## config.mk

```make
export PLATFORM = asap7
export DESIGN_NAME = spu_result_reducer
export DESIGN_NICKNAME = d
export VERILOG_FILES = /design/src/rtl/spu_pkg.sv /design/src/rtl/spu_result_reducer.sv
export SDC_FILE = /design/constraint.sdc
export NUM_CORES = 1
export LEC_CHECK = 0
export BUFFER_PORTS_ARGS = -buffer_cell BUFx2_ASAP7_75t_R
export CAP_MARGIN = 15
export CORE_UTILIZATION = 35
export CORNER = TC
export CTS_BUF_LIST = BUFx2_ASAP7_75t_R BUFx4_ASAP7_75t_R BUFx8_ASAP7_75t_R
export DETAILED_ROUTE_END_ITERATION = 6
export PLACE_DENSITY_LB_ADDON = 0.2
export SLEW_MARGIN = 20
export SYNTH_ARGS = -nofsm -noshare
export SYNTH_HDL_FRONTEND = slang
export SYNTH_SLANG_ARGS = --single-unit
```

## constraint.sdc

```tcl
# times in ps, capacitances in fF
create_clock -name clk -period 400 [get_ports clk]
set_clock_uncertainty 15 [all_clocks]
set_input_delay 80 -clock clk [delete_from_list [all_inputs] [get_ports clk]]
set_output_delay 80 -clock clk [all_outputs]
set_load 1 [all_outputs]
```

## src/rtl/spu_pkg.sv

```systemverilog
// Shared SPU definitions: reducer state encoding and summary byte indices.
package spu_pkg;

  typedef enum logic [1:0] {
    IDLE  = 2'd0,
    ACCUM = 2'd1,
    EMIT  = 2'd2
  } spu_state_e;

  localparam int SUMMARY_BYTES = 5;
  localparam int IDX_W         = $clog2(SUMMARY_BYTES);

  typedef logic [IDX_W-1:0] idx_t;

  localparam idx_t IDX_SUM_HI = idx_t'(0);
  localparam idx_t IDX_SUM_LO = idx_t'(1);
  localparam idx_t IDX_MIN    = idx_t'(2);
  localparam idx_t IDX_MAX    = idx_t'(3);
  localparam idx_t IDX_CNT    = idx_t'(SUMMARY_BYTES - 1);

endpackage

```

## src/rtl/spu_result_reducer.sv

```systemverilog
// Reduces a batch of SPU result bytes into a 5-byte summary: sum (hi, lo), min, max, count.
module spu_result_reducer
  import spu_pkg::*;
#(
  parameter int LEN_W = 4
) (
  input  logic             clk,
  input  logic             rst_n,
  input  logic             in_valid,
  input  logic [7:0]       in_data,
  output logic             in_ready,
  input  logic [LEN_W-1:0] batch_len,
  input  logic             flush,
  output logic             out_valid,
  output logic [7:0]       out_data,
  input  logic             out_ready,
  output logic             busy
);

  localparam int SUM_W = 8 + LEN_W;
  localparam int CNT_W = LEN_W + 1;
  localparam logic [CNT_W-1:0] FULL_LEN = {1'b1, {LEN_W{1'b0}}};

  spu_state_e       state_q, state_d;
  logic [SUM_W-1:0] sum_q, sum_d;
  logic [7:0]       min_q, min_d;
  logic [7:0]       max_q, max_d;
  logic [CNT_W-1:0] cnt_q, cnt_d;
  logic [CNT_W-1:0] len_q, len_d;
  idx_t             idx_q, idx_d;
  logic             outValid_q, outValid_d;
  logic [7:0]       outData_q, outData_d;
  logic             live_q;
  logic             inFire;
  logic             outFire;
  logic [CNT_W-1:0] lenNew;

  function automatic logic [7:0] selByte(input idx_t i, input logic [SUM_W-1:0] s,
                                         input logic [7:0] mn, input logic [7:0] mx,
                                         input logic [CNT_W-1:0] c);
    logic [15:0] sExt;
    logic [7:0]  cExt;
    sExt = 16'(s);
    cExt = 8'(c);
    case (i)
      IDX_SUM_HI: selByte = sExt[15:8];
      IDX_SUM_LO: selByte = sExt[7:0];
      IDX_MIN:    selByte = mn;
      IDX_MAX:    selByte = mx;
      IDX_CNT:    selByte = cExt;
      default:    selByte = 8'h00;
    endcase
  endfunction

  // live_q keeps in_ready low until the first edge after reset releases
  assign in_ready  = live_q && (state_q != EMIT) && !flush;
  assign inFire    = in_valid && in_ready;
  assign outFire   = outValid_q && out_ready;
  assign out_valid = outValid_q;
  assign out_data  = outData_q;
  assign busy      = (state_q != IDLE);
  assign lenNew    = (batch_len == '0) ? FULL_LEN : {1'b0, batch_len};

  always_comb begin
    state_d    = state_q;
    sum_d      = sum_q;
    min_d      = min_q;
    max_d      = max_q;
    cnt_d      = cnt_q;
    len_d      = len_q;
    idx_d      = idx_q;
    outValid_d = outValid_q;
    outData_d  = outData_q;
    case (state_q)
      IDLE: begin
        if (inFire) begin
          len_d = lenNew;
          sum_d = SUM_W'(in_data);
          min_d = in_data;
          max_d = in_data;
          cnt_d = CNT_W'(1);
          if (lenNew == CNT_W'(1)) begin
            state_d    = EMIT;
            idx_d      = IDX_SUM_HI;
            outValid_d = 1'b1;
            outData_d  = selByte(IDX_SUM_HI, sum_d, min_d, max_d, cnt_d);
          end else begin
            state_d = ACCUM;
          end
        end
      end
      ACCUM: begin
        if (inFire) begin
          sum_d = sum_q + SUM_W'(in_data);
          min_d = (in_data < min_q) ? in_data : min_q;
          max_d = (in_data > max_q) ? in_data : max_q;
          cnt_d = cnt_q + CNT_W'(1);
          if (cnt_d == len_q) begin
            state_d    = EMIT;
            idx_d      = IDX_SUM_HI;
            outValid_d = 1'b1;
            outData_d  = selByte(IDX_SUM_HI, sum_d, min_d, max_d, cnt_d);
          end
        end
      end
      EMIT: begin
        if (outFire) begin
          if (idx_q == IDX_CNT) begin
            state_d    = IDLE;
            idx_d      = '0;
            outValid_d = 1'b0;
            outData_d  = '0;
          end else begin
            idx_d     = idx_q + idx_t'(1);
            outData_d = selByte(idx_d, sum_q, min_q, max_q, cnt_q);
          end
        end
      end
      default: state_d = IDLE;
    endcase
    // Flush wins over everything, including an accept or transfer in the same cycle
    if (flush) begin
      state_d    = IDLE;
      sum_d      = '0;
      min_d      = '0;
      max_d      = '0;
      cnt_d      = '0;
      idx_d      = '0;
      outValid_d = 1'b0;
      outData_d  = '0;
    end
  end

  always_ff @(posedge clk or negedge rst_n) begin
    if (!rst_n) begin
      state_q    <= IDLE;
      sum_q      <= '0;
      min_q      <= '0;
      max_q      <= '0;
      cnt_q      <= '0;
      len_q      <= '0;
      idx_q      <= '0;
      outValid_q <= 1'b0;
      outData_q  <= '0;
      live_q     <= 1'b0;
    end else begin
      state_q    <= state_d;
      sum_q      <= sum_d;
      min_q      <= min_d;
      max_q      <= max_d;
      cnt_q      <= cnt_d;
      len_q      <= len_d;
      idx_q      <= idx_d;
      outValid_q <= outValid_d;
      outData_q  <= outData_d;
      live_q     <= 1'b1;
    end
  end

endmodule

```

==> impl_metrics.py, run 1 <==
metrics = {
    "status": {
        "status": "finished, final reports clean",
    },
    "clock_tree": {
        "clk_path_buf_depth": 2,
        "cts-hold-fix-buffers": 0,
        "ctsResizeCount": 0,
        "cts-root-buf": "BUFx4",
        "cts_setup_buffers": 0,
        "clock_latency_ps": 63,
        "cts_sinks": 53,
        "cts_buffers": 5,
        "clkTransAtPathRegs_ps": 32,
        "cts_tree": "built",
        "htreeDepth": 2,
    },
    "sta": {
        "rsz0062_at_grt": "no",
        "post-route-period-util": 0.943,
        "period_needed_ps": 377,
        "slew_viol_final": 0,
        "slew-limit-headroom": 0.427,
        "report.final.hold_viol_count": 0,
        "finalSetupViolCount": 0,
        "fin_setup_tns_ps": 0,
        "worst_pin_slew_ps": 183,
        "max_freq_mhz": 2650,
    },
    "layout": {
        "synthToLayoutAreaGrowth_pct": 13.8,
        "final_util": 0.410,
        "nets": 545,
        "drive_gt1_frac": 0.341,
        "antennaDiodeCount": 0,
        "fillers": 853,
    },
    "yosys": {
        "yosysSeqAreaShare": 0.341,
        "syn_area_per_cell_um2": 0.134,
        "syn_inst": 440,
        "synth_seq_cells": 53,
        "synth_cell_types": 48,
        "syn_area_um2": 59.0,
        "yosys_warnings": 1,
        "async_flop_share": 1.00,
        "synth_flop_cell": "DFFASRHQNx1",
    },
    "floorplanning": {
        "initial_core_util": 0.360,
        "pin_count": 28,
        "die_area_um2": 224,
        "fp.dieH_um": 15.0,
        "core-area_um2": 164,
        "die_width_um": 15.0,
        "row_count": 47,
    },
    "setup_path": {
        "crit_arrival_ps": 406,
        "critPathLaunchType": "flip-flop",
        "worstPathRequired_ps": 429,
        "path_max_fanout": 5,
        "timing_worst_setup_path_type": "flip-flop to flip-flop",
        "endpoint_kind": "flip-flop",
        "reg2regPathDepth": 10,
    },
    "global_routing": {
        "grt_pass1_wl_um": 2170,
        "grt_start_max_net_pins": 54,
        "grt_pass1_vias": 4159,
        "gr-usage-all-layers": 0.0764,
        "overflow": 0,
    },
    "drt": {
        "ant_nets": 0,
        "drt_iter0_markers": 106,
        "avgViaCountPerCell": 7.45,
        "via_count": 4632,
        "drt-wirelength-per-cell_um": 2.27,
        "drt_pass1_iterations": 4,
        "drt_wl_total_um": 1410,
        "route.detailed.drc": 0,
    },
    "flow_run": {
        "drv_cap": 0,
    },
    "placed_design": {
        "io_buffers": 27,
        "gp_congestion": 0.579,
        "dp_hpwl_um": 1060,
    },
    "power": {
        "seq_power_share": 0.335,
        "switching_power_w": 0.000273,
        "p_sw_frac": 0.445,
        "vdd_drop_max_uv": 2190,
        "clockPowerShare": 0.135,
        "combPwrFrac": 0.530,
        "p_int_w": 0.000340,
        "p_leak_nw": 47.8,
        "p_per_area_nw_per_um2": 9130,
    },
    "min_path": {
        "min_path_cells": 2,
        "hold_path_class": "input port to flip-flop",
    },
}
sequential cells by signal (all words and copies together) (netlist names):
register,cells
cnt_q,5
idx_q,3
len_q,5
live_q,1
max_q,8
min_q,8
out_data,8
out_valid,1
state_q,2
sum_q,12
cell type report:
class / instances / area [µm²] / area share
multi-input combinational: 312 / 34.8 / 0.518
sequential: 53 / 20.1 / 0.299
timing repair buffer: 49 / 3.89 / 0.0580
tap: 94 / 2.74 / 0.0408
tie: 54 / 2.36 / 0.0352
inverter: 52 / 2.30 / 0.0343
clock buffer: 5 / 0.510 / 0.00760
clock inverter: 3 / 0.452 / 0.00673
power groups by stage:
stage               logic (W)  registers, W  clock network (W)
floorplan            0.000279      0.000198                  0
global placement     0.000322      0.000209                  0
detailed placement   0.000324      0.000209                  0
CTS                  0.000325      0.000205          0.0000854
global route         0.000339      0.000208          0.0000900
finish               0.000325      0.000205          0.0000830
metal layers:
| metal | up-vias | GRT usage | wire (µm) |
|---|---|---|---|
| M7 | - | 0 | 0 |
| M6 | 0 | 0 | 0 |
| M5 | 0 | 0.0236 | 43 |
| M4 | 37 | 0.0164 | 98 |
| M3 | 245 | 0.149 | 689 |
| M2 | 2649 | 0.184 | 581 |
| M1 | 1701 | - | - |
final timing paths:
kind	start	endpoint	slack (ps)
min in group asynchronous	rst_n	sum_q[3]	40
max in group asynchronous	rst_n	len_q[1]	284
max	sum_q[0]	out_data[0]	23
min	batch_len[1]	len_q[1]	20
max reg2reg	sum_q[0]	out_data[0]	23
min reg2reg	out_data[3]	out_data[3]	42
logic make-up after synthesis:
group | Yosys count | share of synthesized area
AOI/OAI and AO/OA | 158 | 0.321
xor gates and xnor gates | 18 | 0.0492
adders and majority gates | 4 | 0.0101
buffers and inverters | 74 | 0.0687
DFF | 53 | 0.341
other | 1 | 0.000742
and+or+nand+nor | 132 | 0.209
critical path: stages, from the launching register on:
cell,delay [ps]
DFFASRHQNx1,64
INVx1,13
AND2x2,24
FAx1,29
INVx1,24
MAJx2,34
MAJx2,36
AO221x1,45
XNOR2x2,31
OA22x2,27
OAI22x1,14
metrics by stage:
| step | hold WS [ps] | setup slack [ps] | std cells | cell area, µm² | power [W] |
|---|---|---|---|---|---|
| after floorplan | 40.0 | 28.7 | 493 | 61.3 | 0.000477 |
| after CTS | 18.5 | 23.0 | 622 | 67.1 | 0.000615 |
| after global routing | 15.4 | 9.92 | 622 | 67.1 | 0.000637 |
| final | 19.5 | 22.8 | 622 | 67.1 | 0.000613 |
| after global placement | 42.2 | 4.96 | 614 | 66.2 | 0.000531 |
| after detailed placement | 43.3 | 0.651 | 614 | 66.2 | 0.000533 |
synth_stat cells (all sizes together) (8+ instances only):
master,instances,area share
AND2,28,0.042
AND3,15,0.022
AO21,36,0.054
AO22,12,0.027
AO32,14,0.028
AOI21,17,0.034
BUF,22,0.030
DFFASRHQN,53,0.34
INV,52,0.039
NAND2,30,0.045
NOR2,16,0.024
OA21,9,0.016
OA211,33,0.065
OA22,9,0.022
OR2,8,0.012
OR3,17,0.025
XNOR2,14,0.038
layout by cell type, fill, tap and decap left out, types with 13 or more instances in the layout:
| cell type | instances |
|---|---|
| AND2x2 | 28 |
| DFFASRHQNx1 | 53 |
| NAND2x1 | 29 |
| OA211x2 | 33 |
| OR3x1 | 16 |
| AOI21x1 | 17 |
| NOR2x1 | 16 |
| INVx1 | 50 |
| XNOR2x2 | 13 |
| TIEHIx1 | 54 |
| BUFx2 | 27 |
| AO21x1 | 35 |
| AO32x1 | 14 |
| AND3x1 | 15 |
| BUFx3 | 22 |
No activity file was read; power rests on OpenSTA's default activity.
==> run 2, diff against run 1 <==
CORE_ASPECT_RATIO = 1.1   (was not set)
==> impl_metrics.py, run 2 (same netlist as run 1, synthesis figures left out) <==
metrics = {
    "power": {
        "power_w": 0.000618,
        "vdd_drop_max_uv": 2250,
        "p_leak_nw": 49.1,
        "p_per_area_nw_per_um2": 9100,
    },
    "flow_run": {
        "drv_cap": 0,
    },
    "clock_tree": {
        "clock_latency_ps": 61,
        "clkTransAtPathRegs_ps": 29,
        "cts-root-buf": "BUFx4",
        "cts_buffers": 5,
        "cts_tree": "built",
        "htreeDepth": 2,
        "clk_path_buf_depth": 2,
        "cts_setup_buffers": 0,
        "ctsResizeCount": 0,
        "cts_sinks": 53,
        "cts-hold-fix-buffers": 0,
    },
    "floorplanning": {
        "initial_core_util": 0.355,
        "core-area_um2": 166,
        "row_count": 50,
        "pin_count": 28,
        "die_width_um": 14.4,
        "die_area_um2": 224,
        "fp.dieH_um": 15.6,
    },
    "sta": {
        "period_needed_ps": 371,
        "rsz0062_at_grt": "no",
        "slew_viol_final": 0,
        "slew-limit-headroom": 0.677,
        "max_freq_mhz": 2690,
        "finalSetupViolCount": 0,
        "worst_pin_slew_ps": 103,
        "post-route-period-util": 0.928,
        "fin_setup_tns_ps": 0,
        "report.final.hold_viol_count": 0,
    },
    "setup_path": {
        "slowest_delay_ps": 64,
        "crit_chain": "INVx1 -> AND2x2 -> FAx1 -> INVx1 -> MAJx2 -> MAJx2 -> AO221x1 -> XNOR2x2 -> OA22x2 -> OAI22x1",
        "path_max_fanout": 5,
        "worstPathRequired_ps": 426,
        "crit_arrival_ps": 397,
        "crit_path_top_delay_cell": "DFFASRHQNx1",
        "timing_worst_setup_path_type": "flip-flop to flip-flop",
        "critPathLaunchType": "flip-flop",
        "endpoint_kind": "flip-flop",
    },
    "layout": {
        "synthToLayoutAreaGrowth_pct": 15.2,
        "final_cell_mix": "TIEHIx1, DFFASRHQNx1, INVx1",
        "drive_gt1_frac": 0.345,
        "fillers": 862,
        "final_common_cell": "TIEHIx1",
        "multiInputGateArea_um2": 34.8,
        "largest_register": "sum_q",
        "final_util": 0.409,
        "fin_area_um2": 67.9,
        "largest_reg_flops": 12,
        "antennaDiodeCount": 0,
        "nets": 549,
        "ff_latch_area_um2": 20.1,
    },
    "drt": {
        "drt_wl_total_um": 1410,
        "via_count": 4580,
        "avgViaCountPerCell": 7.26,
        "ant_nets": 0,
        "drt_pass1_iterations": 3,
        "drt-wirelength-per-cell_um": 2.23,
        "route.detailed.drc": 0,
        "drt_iter0_markers": 100,
    },
    "min_path": {
        "hold_path_class": "input port to asynchronous set/reset pin",
    },
    "global_routing": {
        "use_m2": 0.166,
        "grt_pass1_vias": 4102,
        "overflow": 0,
        "gr-usage-all-layers": 0.0753,
        "top_usage_layer": "M2",
        "use_m3": 0.161,
        "grt_start_max_net_pins": 54,
        "grt_pass1_wl_um": 2140,
        "grt_util_m4": 0.0183,
    },
    "placed_design": {
        "postPlaceCellArea_um2": 66.4,
        "dp_hpwl_um": 1080,
        "gp_congestion": 0.589,
        "io_buffers": 27,
    },
    "status": {
        "status": "finished, final reports clean",
    },
}
-- run 2: routing by layer --
layer	vias up	wire length [µm]
M1	1709	-
M2	2658	557
M3	185	725
M4	28	87
M5	0	38
M6	0	0
M7	-	0
-- run 2: final timing paths --
path                                   start          end  slack [ps]  depth (start not counted)
worst max-delay path                sum_q[0]  out_data[0]          29                         10
worst max register to register      sum_q[0]  out_data[0]          29                         10
min in group clk                batch_len[1]     len_q[1]          22                          2
worst min register to register   out_data[3]  out_data[3]          42                          1
max in group asynchronous              rst_n  out_data[3]         293                          3
worst min-delay path                   rst_n     max_q[1]          14                          2
-- run 2: final cells by class --
type	instances	share of cell area
Clock buffer	7	0.0112
Inverter	52	0.0339
Multi-Input combinational cell	312	0.512
Sequential cell	53	0.296
Tap cell	100	0.0429
Tie cell	54	0.0348
Timing Repair Buffer	53	0.0691
-- run 2: worst max-delay path: cells and delay by family, from the launching register on --
kind | cells | cell delay, ps
AO/OA/AOI/OAI | 3 | 81
XOR/XNOR | 1 | 29
adder cells (fa/ha/maj) | 3 | 98
buffers and inverters | 2 | 38
flip-flops | 1 | 64
AND/OR/NAND/NOR | 1 | 24
-- run 2: metrics by stage --
step                worst slack [ps]  cells  hold WS, ps
global placement                11.0    621         43.9
global route                    16.1    631         12.3
detailed placement              8.65    621         43.9
CTS                             30.2    628         20.1
finish                          28.8    631         13.7
floorplan                       28.7    493         40.0
-- run 2: where the power goes --
group	leakage, nW	total [W]	internal [W]	switching (W)
clock network	0.904	0.0000829	0.0000337	0.0000492
logic	39.9	0.000330	0.000154	0.000176
registers	8.28	0.000205	0.000163	0.0000418
==> run 3, diff against run 2 <==
ABC_AREA = 1   (was not set)
==> impl_metrics.py, run 3 <==
metrics = {
    "yosys": {
        "async_flop_share": 1.00,
        "syn_area_per_cell_um2": 0.127,
        "yosys-top-cells-count": "INVx1, NAND2x1, OAI21x1",
        "synth.top_cell.area_share": 0.307,
        "syn_inst": 516,
        "yosys-top-cells-area": "DFFASRHQNx1, OAI21x1, NAND2x1",
        "synth_cell_types": 36,
        "synth_flop_cell": "DFFASRHQNx1",
        "synth_seq_cells": 53,
        "yosysSeqAreaShare": 0.307,
        "yosys_warnings": 1,
        "yosysMostFrequentCell": "INVx1",
        "syn_area_um2": 65.4,
        "synth_top_area_cell": "DFFASRHQNx1",
    },
    "drt": {
        "drt_pass1_iterations": 4,
        "drt-wirelength-per-cell_um": 1.94,
        "route.detailed.drc": 0,
        "avgViaCountPerCell": 6.48,
        "drt_iter0_markers": 115,
        "via_count": 4583,
        "drt_wl_total_um": 1370,
        "ant_nets": 0,
    },
    "setup_path": {
        "worst-path-buf-inv": 2,
        "crit_chain": "BUFx3 -> XOR2x2 -> NOR2x1 -> OAI21x1 -> NOR2x1 -> NAND2x1 -> OAI21x1 -> NAND3x2 -> BUFx6f -> NAND2x2 -> OAI21x1",
        "worstPathRequired_ps": 428,
        "crit_arrival_ps": 396,
        "crit-reg2reg-launch": "cnt_q[0]",
        "path_max_fanout": 9,
        "critPathLaunchType": "flip-flop",
        "endpoint_kind": "flip-flop",
        "crit_top_cell": "OAI21x1",
        "crit_path_top_delay_cell": "DFFASRHQNx1",
        "cpLargestDelayFamily": "flip-flops",
        "slowest_delay_ps": 89,
        "reg2regPathDepth": 11,
        "timing_worst_setup_path_type": "flip-flop to flip-flop",
        "critPathLaunch": "cnt_q[0]",
        "crit_cells": 11,
        "rrSetupSlack_ps": 32,
        "timing.rr.end": "out_data[3]",
    },
    "min_path": {
        "hold_end": "len_q[2]",
        "hp-start": "batch_len[2]",
        "min_path_cells": 2,
        "hold_path_class": "input port to flip-flop",
    },
    "layout": {
        "final_util": 0.401,
        "final_common_cell": "INVx1",
        "antennaDiodeCount": 0,
        "synthToLayoutAreaGrowth_pct": 11.5,
        "drive_gt1_frac": 0.182,
        "final_cell_mix": "INVx1, NAND2x1, OAI21x1",
        "nets": 620,
        "largest_register": "sum_q",
        "largest_reg_flops": 12,
    },
    "floorplanning": {
        "pin_count": 28,
        "die_width_um": 15.0,
        "core-area_um2": 182,
        "fp.dieH_um": 16.3,
        "row_count": 52,
        "initial_core_util": 0.360,
        "die_area_um2": 246,
    },
    "clock_tree": {
        "ctsResizeCount": 0,
        "clock_latency_ps": 62,
        "cts_tree": "built",
        "clk_path_buf_depth": 2,
        "cts_buffers": 5,
        "cts-hold-fix-buffers": 0,
        "htreeDepth": 2,
        "cts_setup_buffers": 0,
        "cts-root-buf": "BUFx4",
        "clkTransAtPathRegs_ps": 33,
        "cts_sinks": 53,
    },
    "sta": {
        "layout_setup_ws_ps": 32.1,
        "slew-limit-headroom": 0.500,
        "max_freq_mhz": 2720,
        "slew_viol_final": 0,
        "report.final.hold_viol_count": 0,
        "post-route-period-util": 0.920,
        "period_needed_ps": 368,
        "rsz0062_at_grt": "no",
        "finalSetupViolCount": 0,
        "fin_setup_tns_ps": 0,
        "worst_pin_slew_ps": 160,
    },
    "global_routing": {
        "gr-usage-all-layers": 0.0699,
        "grt_pass1_wl_um": 2190,
        "grt_pass1_vias": 4227,
        "grt_start_max_net_pins": 33,
        "overflow": 0,
    },
    "power": {
        "vdd_drop_max_uv": 2540,
        "power_w": 0.000627,
        "p_leak_nw": 50.3,
        "p_per_area_nw_per_um2": 8580,
    },
    "placed_design": {
        "gp_congestion": 0.568,
        "io_buffers": 27,
        "post-place-ws_ps": 17.2,
        "dp_hpwl_um": 1090,
    },
    "flow_run": {
        "drv_cap": 0,
    },
    "status": {
        "status": "finished, final reports clean",
    },
}
-- run 3: logic make-up after synthesis --
kind of cell	after synthesis	synth area share
flip-flops	53	0.307
buffers and inverters	109	0.0949
other	1	0.000668
adder cells (fa/ha/maj)	1	0.00312
AND/OR/NAND/NOR	175	0.281
AO/OA/AOI/OAI	164	0.282
XOR/XNOR	13	0.0319
-- run 3: how the worst max path moves through the flow --
stage,to,slack [ps]
detailed placement,out_data[1],17
CTS,out_data[5],29
global route,out_data[6],19
floorplan,out_data[1],49
finish,out_data[3],32
global placement,out_data[1],23
-- run 3: metrics by stage --
step	hold WS, ps	instance area, µm²	instances
floorplan	39.9	67.8	569
global placement	41.9	72.3	699
detailed placement	42.3	72.3	699
CTS	19.4	73.0	707
global route	17.0	73.0	707
finish	21.6	73.0	707
-- run 3: cell type report --
cell class                 count  area (µm²)
fill                         939         109
multi-input combinational    353        39.1
sequential                    53        20.1
inverter                      93        4.24
timing repair buffer          42        3.46
tap                          104        3.03
tie                           54        2.36
clock buffer                   5       0.510
clock inverter                 3       0.204
-- run 3: worst register-to-register path, stage delays in order, from the launching register on --
cell	delay, ps
DFFASRHQNx1	89
BUFx3	36
XOR2x2	39
NOR2x1	14
OAI21x1	16
NOR2x1	16
NAND2x1	14
OAI21x1	21
NAND3x2	33
BUFx6f	36
NAND2x2	13
OAI21x1	8
-- run 3: power by group --
part	switching, W	internal [W]	total, W
sequential	0.0000346	0.000151	0.000185
combinational	0.000229	0.000133	0.000361
clock	0.0000544	0.0000255	0.0000798
-- run 3: per-layer routing --
metal  routed length, µm  part of all wire  track usage  up-vias
M1                     -                 -            -     1808
M2                   575              0.42        0.169     2573
M3                   680              0.50        0.141      182
M4                    94             0.069       0.0154       20
M5                    22             0.016       0.0129        0
M6                     0                 0            0        0
M7                     0                 0            0        -
